`src/rtl/engine_dispatcher.sv`:
```
// Command dispatcher: queues host commands in a FIFO and hands LINE/CIRCLE payloads to their engines.
// Latency: 3 edges from push to rts_out with an empty, idle block. Backpressure: cmd_rtr_out low when the FIFO is full.
// Optional ENGINE_DISPATCH_STATS_EN adds saturating per-engine dispatch counters (tied to 0 otherwise).
module engine_dispatcher #(
    parameter int DEPTH = 4
) (
    input  logic        clk,
    input  logic        rst_,
    input  logic [63:0] cmd_data,
    input  logic        cmd_rts_in,
    output logic        cmd_rtr_out,
    output logic [59:0] eng_payload,
    output logic        line_rts_out,
    input  logic        line_rtr_in,
    input  logic        line_busy_in,
    output logic        circle_rts_out,
    input  logic        circle_rtr_in,
    input  logic        circle_busy_in,
    output logic        busy_out,
    output logic        err_out,
    output logic [15:0] line_count_out,
    output logic [15:0] circle_count_out
);

    localparam int AW = (DEPTH > 1) ? $clog2(DEPTH) : 1;
    localparam logic [AW:0] DEPTH_C = (AW+1)'(DEPTH);

    localparam logic [3:0] OP_NOP    = 4'd0;
    localparam logic [3:0] OP_LINE   = 4'd1;
    localparam logic [3:0] OP_CIRCLE = 4'd2;
    localparam logic [3:0] OP_FENCE  = 4'd3;

    typedef enum logic [1:0] {
        S_IDLE,
        S_DECODE,
        S_ISSUE,
        S_FENCE_WAIT
    } state_t;

    logic [63:0]   mem_q [DEPTH];
    logic [AW-1:0] wr_ptr_q, rd_ptr_q;
    logic [AW:0]   count_q, count_d;
    state_t        state_q;
    logic          line_rts_q, circle_rts_q, err_q;

    logic          push, pop, not_empty;
    logic [63:0]   head;
    logic [3:0]    head_op;
    logic          line_xfer, circle_xfer, fence_clear;

    assign not_empty   = (count_q != '0);
    assign cmd_rtr_out = (count_q < DEPTH_C);
    assign push        = cmd_rts_in & cmd_rtr_out;
    assign head        = mem_q[rd_ptr_q];
    assign head_op     = head[63:60];
    assign eng_payload = not_empty ? head[59:0] : 60'd0;

    assign line_xfer   = line_rts_q & line_rtr_in;
    assign circle_xfer = circle_rts_q & circle_rtr_in;
    assign fence_clear = ~line_busy_in & ~circle_busy_in & ~line_rts_q & ~circle_rts_q;

    // The head leaves the FIFO only once the FSM has finished with it.
    always_comb begin
        pop = 1'b0;
        case (state_q)
            S_DECODE:     pop = (head_op == OP_NOP) || (head_op > OP_FENCE);
            S_ISSUE:      pop = line_xfer | circle_xfer;
            S_FENCE_WAIT: pop = fence_clear;
            default:      pop = 1'b0;
        endcase
    end

    always_comb begin
        count_d = count_q;
        if (push && !pop) begin
            count_d = count_q + 1'b1;
        end else if (pop && !push) begin
            count_d = count_q - 1'b1;
        end
    end

    always_ff @(posedge clk) begin
        if (push) begin
            mem_q[wr_ptr_q] <= cmd_data;
        end
    end

    always_ff @(posedge clk or negedge rst_) begin
        if (!rst_) begin
            wr_ptr_q <= '0;
            rd_ptr_q <= '0;
            count_q  <= '0;
        end else begin
            if (push) wr_ptr_q <= wr_ptr_q + 1'b1;
            if (pop)  rd_ptr_q <= rd_ptr_q + 1'b1;
            count_q <= count_d;
        end
    end

    always_ff @(posedge clk or negedge rst_) begin
        if (!rst_) begin
            state_q      <= S_IDLE;
            line_rts_q   <= 1'b0;
            circle_rts_q <= 1'b0;
            err_q        <= 1'b0;
        end else begin
            case (state_q)
                S_IDLE: begin
                    if (not_empty) state_q <= S_DECODE;
                end
                S_DECODE: begin
                    case (head_op)
                        OP_NOP:    state_q <= S_IDLE;
                        OP_LINE: begin
                            state_q    <= S_ISSUE;
                            line_rts_q <= 1'b1;
                        end
                        OP_CIRCLE: begin
                            state_q      <= S_ISSUE;
                            circle_rts_q <= 1'b1;
                        end
                        OP_FENCE:  state_q <= S_FENCE_WAIT;
                        default: begin
                            state_q <= S_IDLE;
                            err_q   <= 1'b1;
                        end
                    endcase
                end
                S_ISSUE: begin
                    if (line_xfer || circle_xfer) begin
                        state_q      <= S_IDLE;
                        line_rts_q   <= 1'b0;
                        circle_rts_q <= 1'b0;
                    end
                end
                S_FENCE_WAIT: begin
                    if (fence_clear) state_q <= S_IDLE;
                end
                default: state_q <= S_IDLE;
            endcase
        end
    end

    assign line_rts_out   = line_rts_q;
    assign circle_rts_out = circle_rts_q;
    assign err_out        = err_q;
    assign busy_out       = not_empty | (state_q != S_IDLE) | line_busy_in | circle_busy_in;

`ifdef ENGINE_DISPATCH_STATS_EN
    logic [15:0] line_cnt_q, circle_cnt_q;

    always_ff @(posedge clk or negedge rst_) begin
        if (!rst_) begin
            line_cnt_q   <= '0;
            circle_cnt_q <= '0;
        end else begin
            if (line_xfer && line_cnt_q != 16'hFFFF)     line_cnt_q   <= line_cnt_q + 1'b1;
            if (circle_xfer && circle_cnt_q != 16'hFFFF) circle_cnt_q <= circle_cnt_q + 1'b1;
        end
    end

    assign line_count_out   = line_cnt_q;
    assign circle_count_out = circle_cnt_q;
`else
    assign line_count_out   = 16'd0;
    assign circle_count_out = 16'd0;
`endif

endmodule

```
`config.mk`:
```
export PLATFORM = ihp-sg13g2
export DESIGN_NAME = engine_dispatcher
export DESIGN_NICKNAME = d
export VERILOG_FILES = /design/src/rtl/engine_dispatcher.sv
export SDC_FILE = /design/constraint.sdc
export NUM_CORES = 1
export LEC_CHECK = 0
export ABC_AREA = 1
export ABC_CLOCK_PERIOD_IN_PS = 1300
export BUFFER_PORTS_ARGS = -buffer_cell sg13g2_buf_1
export CAP_MARGIN = 20
export CORE_MARGIN = 22
export CORE_UTILIZATION = 56
export DETAILED_ROUTE_END_ITERATION = 8
export PLACE_DENSITY = 0.87
export SLEW_MARGIN = 10
export SYNTH_ARGS = -nofsm -noshare
export SYNTH_HDL_FRONTEND = slang
export SYNTH_SLANG_ARGS = --single-unit
```
`constraint.sdc`:
```
create_clock -name clk -period 1.3 [get_ports clk]
set_input_delay 0.065 -clock clk [delete_from_list [all_inputs] [get_ports clk]]
set_output_delay 0.065 -clock clk [all_outputs]
set_load 0.005 [all_outputs]
```
==> metrics.txt, run 1 <==
Max Fclk=around 710 MHz; most frequent cell after synthesis=o21ai_1; Worst Setup Start Kind=register; area leader, netlist=dfrbpq_1; post-synth top area share=0.587; failing checks=negative setup slack; initial antenna violation count=0; Die Wd=~240 um; synthesized instance count=1388; outcome=finished, violations left; 1st-pass router iterations=4; cells along the critical path=buf_8 -> buf_1 -> buf_1 -> o21ai_1 -> a21oi_1 -> a221oi_1 -> nor2_1 -> buf_2; flop and latch count out of synthesis=around 270; total core area=between 30000 and 40000 um2; gr usage total=0.105; worst setup path category=register to primary output; top cells by count, synth=o21ai_1 (327), nand2_1 (276), dfrbpq_1 (268); GR Overflow Total=0; synth top area cells=dfrbpq_1 (59%), o21ai_1 (13%), nand2_1 (9.0%); Post-Place Cells=1848; Clk Latency, worst-skew pair=0.30 ns; Synth warnings=1; mapped cell area=~22000 um2; placed cell areas=25900 um2; # diodes=0; Finished Layout Cells=about 2000; Relative slew margins=0.906; WL/cell=about 25 um; Sw Pwr=about 10 mW; Max Slew Vio Count=0; H-tree Lvls=3; fillcell total=1464; Mean Syn Cell Area=16.1 um2; # DRC=0; PwrDens=1220 nW/um2; port bufs=about 140; pins over their fanout limit=0; Final Power=between 30 and 40 mW; Finish-stage setup viols=33; CP Max Fanout=6; share of total power in combinational logic=0.324; first-pass GRT wire length=approximately 74000 um; clock net sink count=268; Critical Path Max Stage Delay=0.24 ns; Bufs and invs on worst path=4; # Taps=0; final hold slack=roughly 0.016 ns; pin count of the biggest net entering global routing=9; Int Power=27.0 mW; routability cong.=0.498; Clk pwr share=0.200; clock root cell=buf_8; DR iter-0 viols=835; CP Data Arrival Time=1.34 ns; sw frac=0.272; R2R Setup Slk=-0.05 ns; Final Cell Area=30500 um2; TritonCTS clock tree=built; routed wire length=around 51000 um; io pins=168; Primary FF master, synth=dfrbpq_1; part of the power in registers=0.475; Syn-to-layout area delta=36.3%; drt via density=5.82; row cnt=52; Setup Skew=~0.0098 ns; vias in the first global route=11000; Die Height=244 um; post-DP HPWL=34800 um; vias=11600; CP endpoint kind=primary output; Layout Nets=2055; PnR worst setup slack=-0.108 ns; Fin. Hold Viols=0; RSZ-0062 raised after global routing=yes; CTS Buf Count=43; Leakage=827 nW; share of layout cells above drive strength 1=0.118; share of the yosys chip area belonging to registers=0.587; Post-DRT Antenna Nets=0; CTS clk-pin slew, worst paths=0.02 ns; Worst-Margin Slew=0.235 ns; slowest stage cell, crit path=dfrbpq_2; Hold WC Path Type=input pin to register; period utilization=1.08; Largest delay share family, worst path=buffers and inverters; most numerous cell on the critical path=buf_1; Initial Util=0.570; Place WS=-0.0218 ns; Max clock buf depth=3; Yosys cell types=25; Worst EP required=~1.2 ns; max-cap viol count=0; full die area=about 59000 um2; VDD IR-drop max=between 30000 and 40000 uV; Final Critical Period=1.41 ns
==> worst register-to-register path: stages (launching register included) <==
cell      delay [ns]
dfrbpq_2        0.23
nor2_2          0.13
buf_2           0.12
nand2_2         0.04
nor2b_2         0.09
nand2_2         0.05
nand2_2         0.06
nor2b_2         0.10
buf_1           0.07
nor2_2          0.08
nor2_2          0.05
nor2_2          0.09
nand2_1         0.07
o21ai_1         0.04
==> power groups by stage <==
stage / clock network (mW) / registers (mW) / logic, mW
floorplan: 0 / 17.2 / 5.56
global placement: 0 / 17.5 / 8.31
detailed placement: 0 / 17.6 / 8.71
CTS: 7.44 / 17.6 / 10.8
global route: 7.73 / 17.9 / 13.2
finish: 7.43 / 17.7 / 12.0
==> routing by layer <==
layer | wire length, um | vias to the layer above | global-route usage
Metal2 | 28300 | 5292 | 0.287
Metal4 | 3480 | 4 | 0.00364
Metal3 | 18900 | 583 | 0.145
Metal1 | - | 5706 | -
Metal5 | 38 | - | 0
==> sequential cells by signal, indices dropped and copies added (netlist names) <==
name,count
circle_rts_out,1
count_q,3
err_out,1
line_rts_out,1
mem_q,256
rd_ptr_q,2
state_q,2
wr_ptr_q,2
==> per-stage QoR <==
step / utilization / setup TNS (ns)
final: 0.777 / -1.05
after global routing: 0.777 / -6.77
after CTS: 0.759 / -0.323
after detailed placement: 0.661 / -0.0218
after global placement: 0.661 / 0
after floorplan: - / 0
==> cells in the final DEF, fill, tap and decap left out, types with 2 or more instances in the layout <==
cell,synthesis,layout
tielo,1,32
nand2_1,276,273
dfrbpq_2,0,5
a21oi_2,0,11
buf_8,4,42
buf_1,130,215
a221oi_1,60,60
buf_16,0,62
nand2_2,5,8
nor2_2,7,8
o21ai_1,327,327
nor3_2,1,2
buf_4,0,26
a21oi_1,67,56
xnor2_1,4,4
buf_2,0,63
nand2b_1,4,4
nor2b_1,4,3
inv_2,1,2
nor2_1,67,66
inv_1,145,143
dfrbpq_1,268,263
nor2b_2,3,4
dlygate4sd3_1,0,40
tiehi,1,256
nand3_1,8,8
==> area by class of cell <==
type	count	area [um2]	area share
flip-flops and latches	268	13100	0.431
repair buffers	399	4940	0.162
multi-input cells	838	7460	0.245
clock buffers	49	2030	0.0665
clock inverters	1	10.9	0.000357
inverters	146	811	0.0266
tie cells	288	2090	0.0686
==> path summary, 6_finish.rpt <==
kind                       cells after the start         start              end
max                                            8   rd_ptr_q[0]  eng_payload[18]
min                                            3  cmd_data[57]     mem_q[1][57]
max reg2reg                                   13   rd_ptr_q[0]       count_q[1]
min reg2reg                                    2  mem_q[1][44]     mem_q[1][44]
max in group asynchronous                      2          rst_       count_q[1]
min in group asynchronous                      1          rst_   circle_rts_out
==> cells by family (layout without fill, tap and decap cells) <==
group | Yosys count | count (layout) | share of synthesized area
compound gates | 455 | 455 | 0.199
xor+xnor | 4 | 4 | 0.00260
buf+inv | 280 | 595 | 0.0820
flops | 268 | 268 | 0.587
other cells | 2 | 288 | 0.000649
simple gates | 379 | 379 | 0.128
==> what timing repair did <==
item,CTS,global route
setup endpoints to repair,63,162
pin swaps,51,44
setup buffers,25,27
hold buffers,38,2
cloned,0,0
endpoints found under the hold margin,95,2
resized for setup,157,64
Power figures use the tool's default switching activity.
==> inputs of run 2 (changes only) <==
--- a/config.mk
+++ b/config.mk
@@ -10,9 +10,9 @@
 export BUFFER_PORTS_ARGS = -buffer_cell sg13g2_buf_1
 export CAP_MARGIN = 20
 export CORE_MARGIN = 22
-export CORE_UTILIZATION = 56
+export CORE_UTILIZATION = 35
 export DETAILED_ROUTE_END_ITERATION = 8
-export PLACE_DENSITY = 0.87
+export PLACE_DENSITY = 0.61
 export SLEW_MARGIN = 10
 export SYNTH_ARGS = -nofsm -noshare
 export SYNTH_HDL_FRONTEND = slang
==> metrics.txt, run 2 (synthesis results as in run 1) <==
Worst-Margin Slew=0.228 ns (was 0.235 ns); full die area=88100 um2 (was 59400 um2); Largest delay share family, worst path=simple AND/OR/NAND/NOR gates (was buffers and inverters); largest register by flop count=mem_q (unchanged); VDD IR-drop max=23100 uV (was 30600 uV); Routed Metal3 length=19400 um (was 18900 um); clock root cell=buf_8 (unchanged); TritonCTS clock tree=built (unchanged); R2R Setup Slk=-0.05 ns (about the same); GR Overflow Total=0 (unchanged); routability cong.=0.521 (was 0.498); first-pass GRT wire length=70800 um (was 73900 um); Final Cell Area=30200 um2 (was 30500 um2); gr usage total=0.0668 (was 0.105); crit path from=rd_ptr_q[1] (was rd_ptr_q[0]); Worst Setup Start Kind=register (unchanged); row cnt=66 (was 52); drt via density=5.22 (was 5.82); sw frac=0.262 (was 0.272); clock net sink count=268 (unchanged); Place WS=-0.0368 ns (was -0.0218 ns); worst r2r path cells=13 (unchanged); top sig layer=Metal4 (was Metal5); Sw Pwr=9.37 mW (was 10.1 mW); vias=10400 (was 11600); part of the power in registers=0.490 (was 0.475); DR iter-0 viols=428 (was 835); port bufs=135 (unchanged); failing checks=negative setup slack (unchanged); Hold WC Path Type=input pin to register (unchanged); Leakage=2240 nW (was 827 nW); # diodes=0 (unchanged); worst setup path category=register to register (was register to primary output); WL/cell=23.0 um (was 25.5 um); Finish-stage setup viols=14 (was 33); slowest stage cell, crit path=dfrbpq_2 (unchanged); outcome=finished, violations left (unchanged); commonest cells after routing, fill and taps aside=o21ai_1 (327), nand2_1 (274), dfrbpq_1 (264) (was o21ai_1 (327), nand2_1 (273), dfrbpq_1 (263)); Max Fclk=739 MHz (was 710 MHz); Die Height=297 um (was 244 um); Fin Setup TNS=-0.261 ns (was -1.05 ns); Setup Skew=0.00660 ns (was 0.00984 ns); Regs by FF count=mem_q: 256 flops, count_q: 3 flops (unchanged); PwrDens=1190 nW/um2 (was 1220 nW/um2); post-DP HPWL=34900 um (was 34800 um); CTS Buf Count=43 (unchanged); Clk pwr share=0.208 (was 0.200); Int Power=26.4 mW (was 27.0 mW); period utilization=1.04 (was 1.08); CTS clk-pin slew, worst paths=0.03 ns (was 0.02 ns); cells along the critical path=nor2_2 -> buf_2 -> nand2_2 -> nor2b_2 -> nand2_2 -> nand2_2 -> nor2b_2 -> nor3_2 -> nor2_2 -> a21oi_1 -> o21ai_1 -> nand2_1 -> nand2_1 (was buf_8 -> buf_1 -> buf_1 -> o21ai_1 -> a21oi_1 -> a221oi_1 -> nor2_1 -> buf_2); Clk Latency, worst-skew pair=0.30 ns (about the same); share of layout cells above drive strength 1=0.116 (was 0.118); worst flop-to-flop path startpoint=rd_ptr_q[1] (was rd_ptr_q[0]); Initial Util=0.355 (was 0.570); io pins=168 (unchanged); RSZ-0062 raised after global routing=yes (unchanged); initial antenna violation count=0 (unchanged); Critical Path Max Stage Delay=0.23 ns (was 0.24 ns); Worst EP required=1.48 ns (was 1.24 ns); Syn-to-layout area delta=35.0% (was 36.3%); PnR worst setup slack=-0.0532 ns (was -0.108 ns); Die Wd=297 um (was 244 um); Max Slew Vio Count=0 (unchanged); Post-Place Cells=1862 (was 1848); WP depth=13 (was 8); Worst Setup EP=count_q[2] (was eng_payload[18]); most numerous cell on the critical path=nand2_2 (was buf_1); Fin. Hold Viols=0 (unchanged); Relative slew margins=0.909 (was 0.906); # DRC=0 (unchanged); wl on Metal2=25600 um (was 28300 um); worst r2r dst=count_q[2] (was count_q[1]); share of total power in combinational logic=0.302 (was 0.324); 1st-pass router iterations=4 (unchanged); CP Data Arrival Time=1.54 ns (was 1.34 ns); Post-DRT Antenna Nets=0 (unchanged); Layout Nets=2052 (was 2055); Final Critical Period=1.35 ns (was 1.41 ns); Finished Layout Cells=1986 (was 1989); Bufs and invs on worst path=1 (was 4); H-tree Lvls=3 (unchanged); pins over their fanout limit=0 (unchanged); pin count of the biggest net entering global routing=9 (unchanged); Final Util=0.479 (was 0.777); max-cap viol count=0 (unchanged); CP Max Fanout=7 (was 6); max reg flops=256 (unchanged); Max clock buf depth=3 (unchanged); routed wire length=45700 um (was 50600 um); DR WL Metal4=612 um (was 3480 um); CP endpoint kind=register (was primary output); total core area=63000 um2 (was 39200 um2); # Taps=0 (unchanged); placed cell areas=26100 um2 (was 25900 um2); commonest non-fill, non-tap cell in the layout=o21ai_1 (unchanged); vias in the first global route=10700 (was 11000)
run 2: metrics by stage:
step | power [mW] | hold WS (ns)
after global placement | 26.3 | 0.274
after floorplan | 22.7 | 0.162
after CTS | 35.2 | 0.0000311
after global routing | 37.8 | 0.00668
final | 35.8 | 0.0188
after detailed placement | 26.5 | 0.274
run 2: worst register-to-register path, stage by stage (launching register included):
cell and delay (ns):
dfrbpq_2 0.23, nor2_2 0.11, buf_2 0.12, nand2_2 0.04
nor2b_2 0.09, nand2_2 0.05, nand2_2 0.06, nor2b_2 0.10
nor3_2 0.14, nor2_2 0.07, a21oi_1 0.08, o21ai_1 0.07
nand2_1 0.04, nand2_1 0.04
run 2: worst min path at each step:
stage	cells past startpoint	startpoint	endpoint
after floorplan	0	rst_	circle_rts_out
after global placement	1	err_out	err_out
after detailed placement	1	err_out	err_out
after CTS	3	cmd_data[45]	mem_q[0][45]
after global routing	3	cmd_data[35]	mem_q[3][35]
final	3	cmd_data[2]	mem_q[0][2]
run 2: final cells by class:
| class | instances | area, um2 |
|---|---|---|
| Tie cell | 288 | 2090 |
| Clock inverter | 1 | 10.9 |
| Fill cell | 3722 | 32800 |
| Inverter | 146 | 811 |
| Timing Repair Buffer | 396 | 4620 |
| Sequential cell | 268 | 13100 |
| Multi-Input combinational cell | 838 | 7480 |
| Clock buffer | 49 | 2030 |
run 2: timing repair:
action | CTS | global route
pin swaps | 40 | 37
resized for setup | 116 | 73
setup buffers | 7 | 18
hold endpoints to repair | 154 | 0
hold buffers | 49 | 0
endpoints found under the setup margin | 62 | 144
run 2: power groups by stage:
stage | logic [mW] | registers [mW] | clock network (mW)
finish | 10.8 | 17.5 | 7.45
global route | 12.1 | 17.8 | 7.84
CTS | 10.1 | 17.6 | 7.56
detailed placement | 8.93 | 17.6 | 0
global placement | 8.79 | 17.5 | 0
floorplan | 5.56 | 17.2 | 0
run 2: metal layers:
metal,vias to the layer above,global-route usage
Metal5,-,0
Metal4,0,0.000485
Metal3,111,0.107
Metal2,4561,0.166
Metal1,5697,-
==> inputs of run 3 (changes only) <==
--- a/config.mk
+++ b/config.mk
@@ -9,7 +9,7 @@
 export ABC_CLOCK_PERIOD_IN_PS = 1300
 export BUFFER_PORTS_ARGS = -buffer_cell sg13g2_buf_1
 export CAP_MARGIN = 20
-export CORE_MARGIN = 22
+export CORE_MARGIN = 20
 export CORE_UTILIZATION = 35
 export DETAILED_ROUTE_END_ITERATION = 8
 export PLACE_DENSITY = 0.61
==> metrics.txt, run 3 (synthesis results as in run 1) <==
H-tree Lvls=3 (unchanged); Worst-Margin Slew=0.236 ns (was 0.228 ns); worst flop-to-flop path startpoint=rd_ptr_q[1] (unchanged); Post-DRT Antenna Nets=0 (unchanged); pin count of the biggest net entering global routing=9 (unchanged); Final Util=0.484 (was 0.479); vias=10300 (was 10400); Layout Nets=2059 (was 2052); Die Height=293 um (was 297 um); max reg flops=256 (unchanged); Clk pwr share=0.206 (was 0.208); port bufs=135 (unchanged); # Taps=0 (unchanged); Setup Skew=0.00663 ns (was 0.00660 ns); 1st-pass router iterations=4 (unchanged); total core area=63000 um2 (unchanged); full die area=85700 um2 (was 88100 um2); Final Critical Period=1.38 ns (was 1.35 ns); row cnt=66 (unchanged); first-pass GRT wire length=69500 um (was 70800 um); TritonCTS clock tree=built (unchanged); Worst EP required=1.48 ns (about the same); PwrDens=1190 nW/um2 (about the same); GR Overflow Total=0 (unchanged); post-DP HPWL=33800 um (was 34900 um); Clk Latency, worst-skew pair=0.30 ns (about the same); worst setup path category=register to register (unchanged); Post-Place Cells=1868 (was 1862); CP Data Arrival Time=1.56 ns (was 1.54 ns); worst r2r path cells=13 (unchanged); period utilization=1.06 (was 1.04); share of layout cells above drive strength 1=0.123 (was 0.116); Syn-to-layout area delta=36.5% (was 35.0%); commonest cells after routing, fill and taps aside=o21ai_1 (327), nand2_1 (273), dfrbpq_1 (264) (was o21ai_1 (327), nand2_1 (274), dfrbpq_1 (264)); routability cong.=0.509 (was 0.521); CTS clk-pin slew, worst paths=0.03 ns (about the same); CP Max Fanout=5 (was 7); Hold WC Path Type=input pin to register (unchanged); share of total power in combinational logic=0.310 (was 0.302); Die Wd=293 um (was 297 um); placed cell areas=26200 um2 (was 26100 um2); clock root cell=buf_8 (unchanged); routed wire length=44700 um (was 45700 um); Finish-stage setup viols=17 (was 14); largest register by flop count=mem_q (unchanged); R2R Setup Slk=-0.08 ns (was -0.05 ns); Sw Pwr=9.44 mW (was 9.37 mW); initial antenna violation count=0 (unchanged); Leakage=2230 nW (was 2240 nW); vias in the first global route=10800 (was 10700); sw frac=0.261 (was 0.262); worst r2r dst=count_q[2] (unchanged); commonest non-fill, non-tap cell in the layout=o21ai_1 (unchanged); outcome=finished, violations left (unchanged); WL/cell=22.4 um (was 23.0 um); Max clock buf depth=3 (unchanged); CP endpoint kind=register (unchanged); pins over their fanout limit=0 (unchanged); PnR worst setup slack=-0.0757 ns (was -0.0532 ns); Int Power=26.7 mW (was 26.4 mW); Worst Setup Start Kind=register (unchanged); Finished Layout Cells=1994 (was 1986); # DRC=0 (unchanged); part of the power in registers=0.484 (was 0.490); Relative slew margins=0.906 (was 0.909); CTS Buf Count=43 (unchanged); Regs by FF count=mem_q: 256 flops, count_q: 3 flops (unchanged); io pins=168 (unchanged); RSZ-0062 raised after global routing=yes (unchanged); drt via density=5.17 (was 5.22); Fin. Hold Viols=0 (unchanged); DR iter-0 viols=396 (was 428); clock net sink count=268 (unchanged); failing checks=negative setup slack (unchanged); VDD IR-drop max=20500 uV (was 23100 uV); Max Fclk=727 MHz (was 739 MHz); Final Cell Area=30500 um2 (was 30200 um2); Max Slew Vio Count=0 (unchanged); Initial Util=0.355 (unchanged); max-cap viol count=0 (unchanged); Worst Setup EP=count_q[2] (unchanged); gr usage total=0.0673 (was 0.0668); crit path from=rd_ptr_q[1] (unchanged)
## run 3: area by class of cell
cell class,count,area (um2)
clock buffers,49,2030
inverters,146,802
fillers,3696,32500
flip-flops and latches,268,13100
diodes,1,5.44
clock inverters,1,10.9
multi-input cells,838,7520
repair buffers,403,4920
tie cells,288,2090
## run 3: power groups by stage
stage,logic [mW],clock network [mW],registers [mW]
finish,11.2,7.45,17.5
global route,12.6,7.87,17.8
CTS,10.6,7.59,17.5
detailed placement,8.87,0,17.6
global placement,8.69,0,17.5
floorplan,5.56,0,17.2
## run 3: how the worst min path moves through the flow
stage	slack, ns	from	cells past startpoint	end
floorplan	0.16	rst_	0	circle_rts_out
global placement	0.28	err_out	1	err_out
detailed placement	0.28	err_out	1	err_out
CTS	0.002	rst_	1	state_q[1]
global route	0.007	rst_	1	circle_rts_out
finish	0.02	cmd_data[2]	3	mem_q[2][2]
## run 3: routing by layer
metal	vias up	wire length (um)	GRT usage
Metal5	-	0	0
Metal3	74	19000	0.107
Metal2	4529	25200	0.168
Metal4	0	516	0
Metal1	5704	-	-
## run 3: through the flow
step | power, mW | setup WS (ns) | TNS, ns | hold slack, ns
final | 36.2 | -0.0757 | -0.361 | 0.0234
after global routing | 38.2 | -0.167 | -7.27 | 0.00727
after CTS | 35.7 | -0.0891 | -2.18 | 0.00198
after detailed placement | 26.5 | -0.0409 | -0.419 | 0.277
after global placement | 26.2 | 0.0140 | 0 | 0.275
after floorplan | 22.7 | 0.112 | 0 | 0.162
## run 3: critical path: stages (launching register included)
cell,delay (ns)
dfrbpq_2,0.22
nor2_2,0.12
buf_1,0.13
nand2_2,0.05
nor2b_2,0.09
nand2_2,0.05
nand2_2,0.06
nor2b_2,0.10
nor3_2,0.13
nor2_2,0.07
a21oi_1,0.07
o21ai_1,0.06
nand2_1,0.04
nand2_1,0.05
## run 3: repair_timing
action                                  in CTS  in global routing
pin swaps                                   52                 42
endpoints found under the setup margin      63                 66
setup buffers                               21                  4
resized for setup                          138                 63
hold buffers                                51                  0
hold endpoints to repair                   175                  0
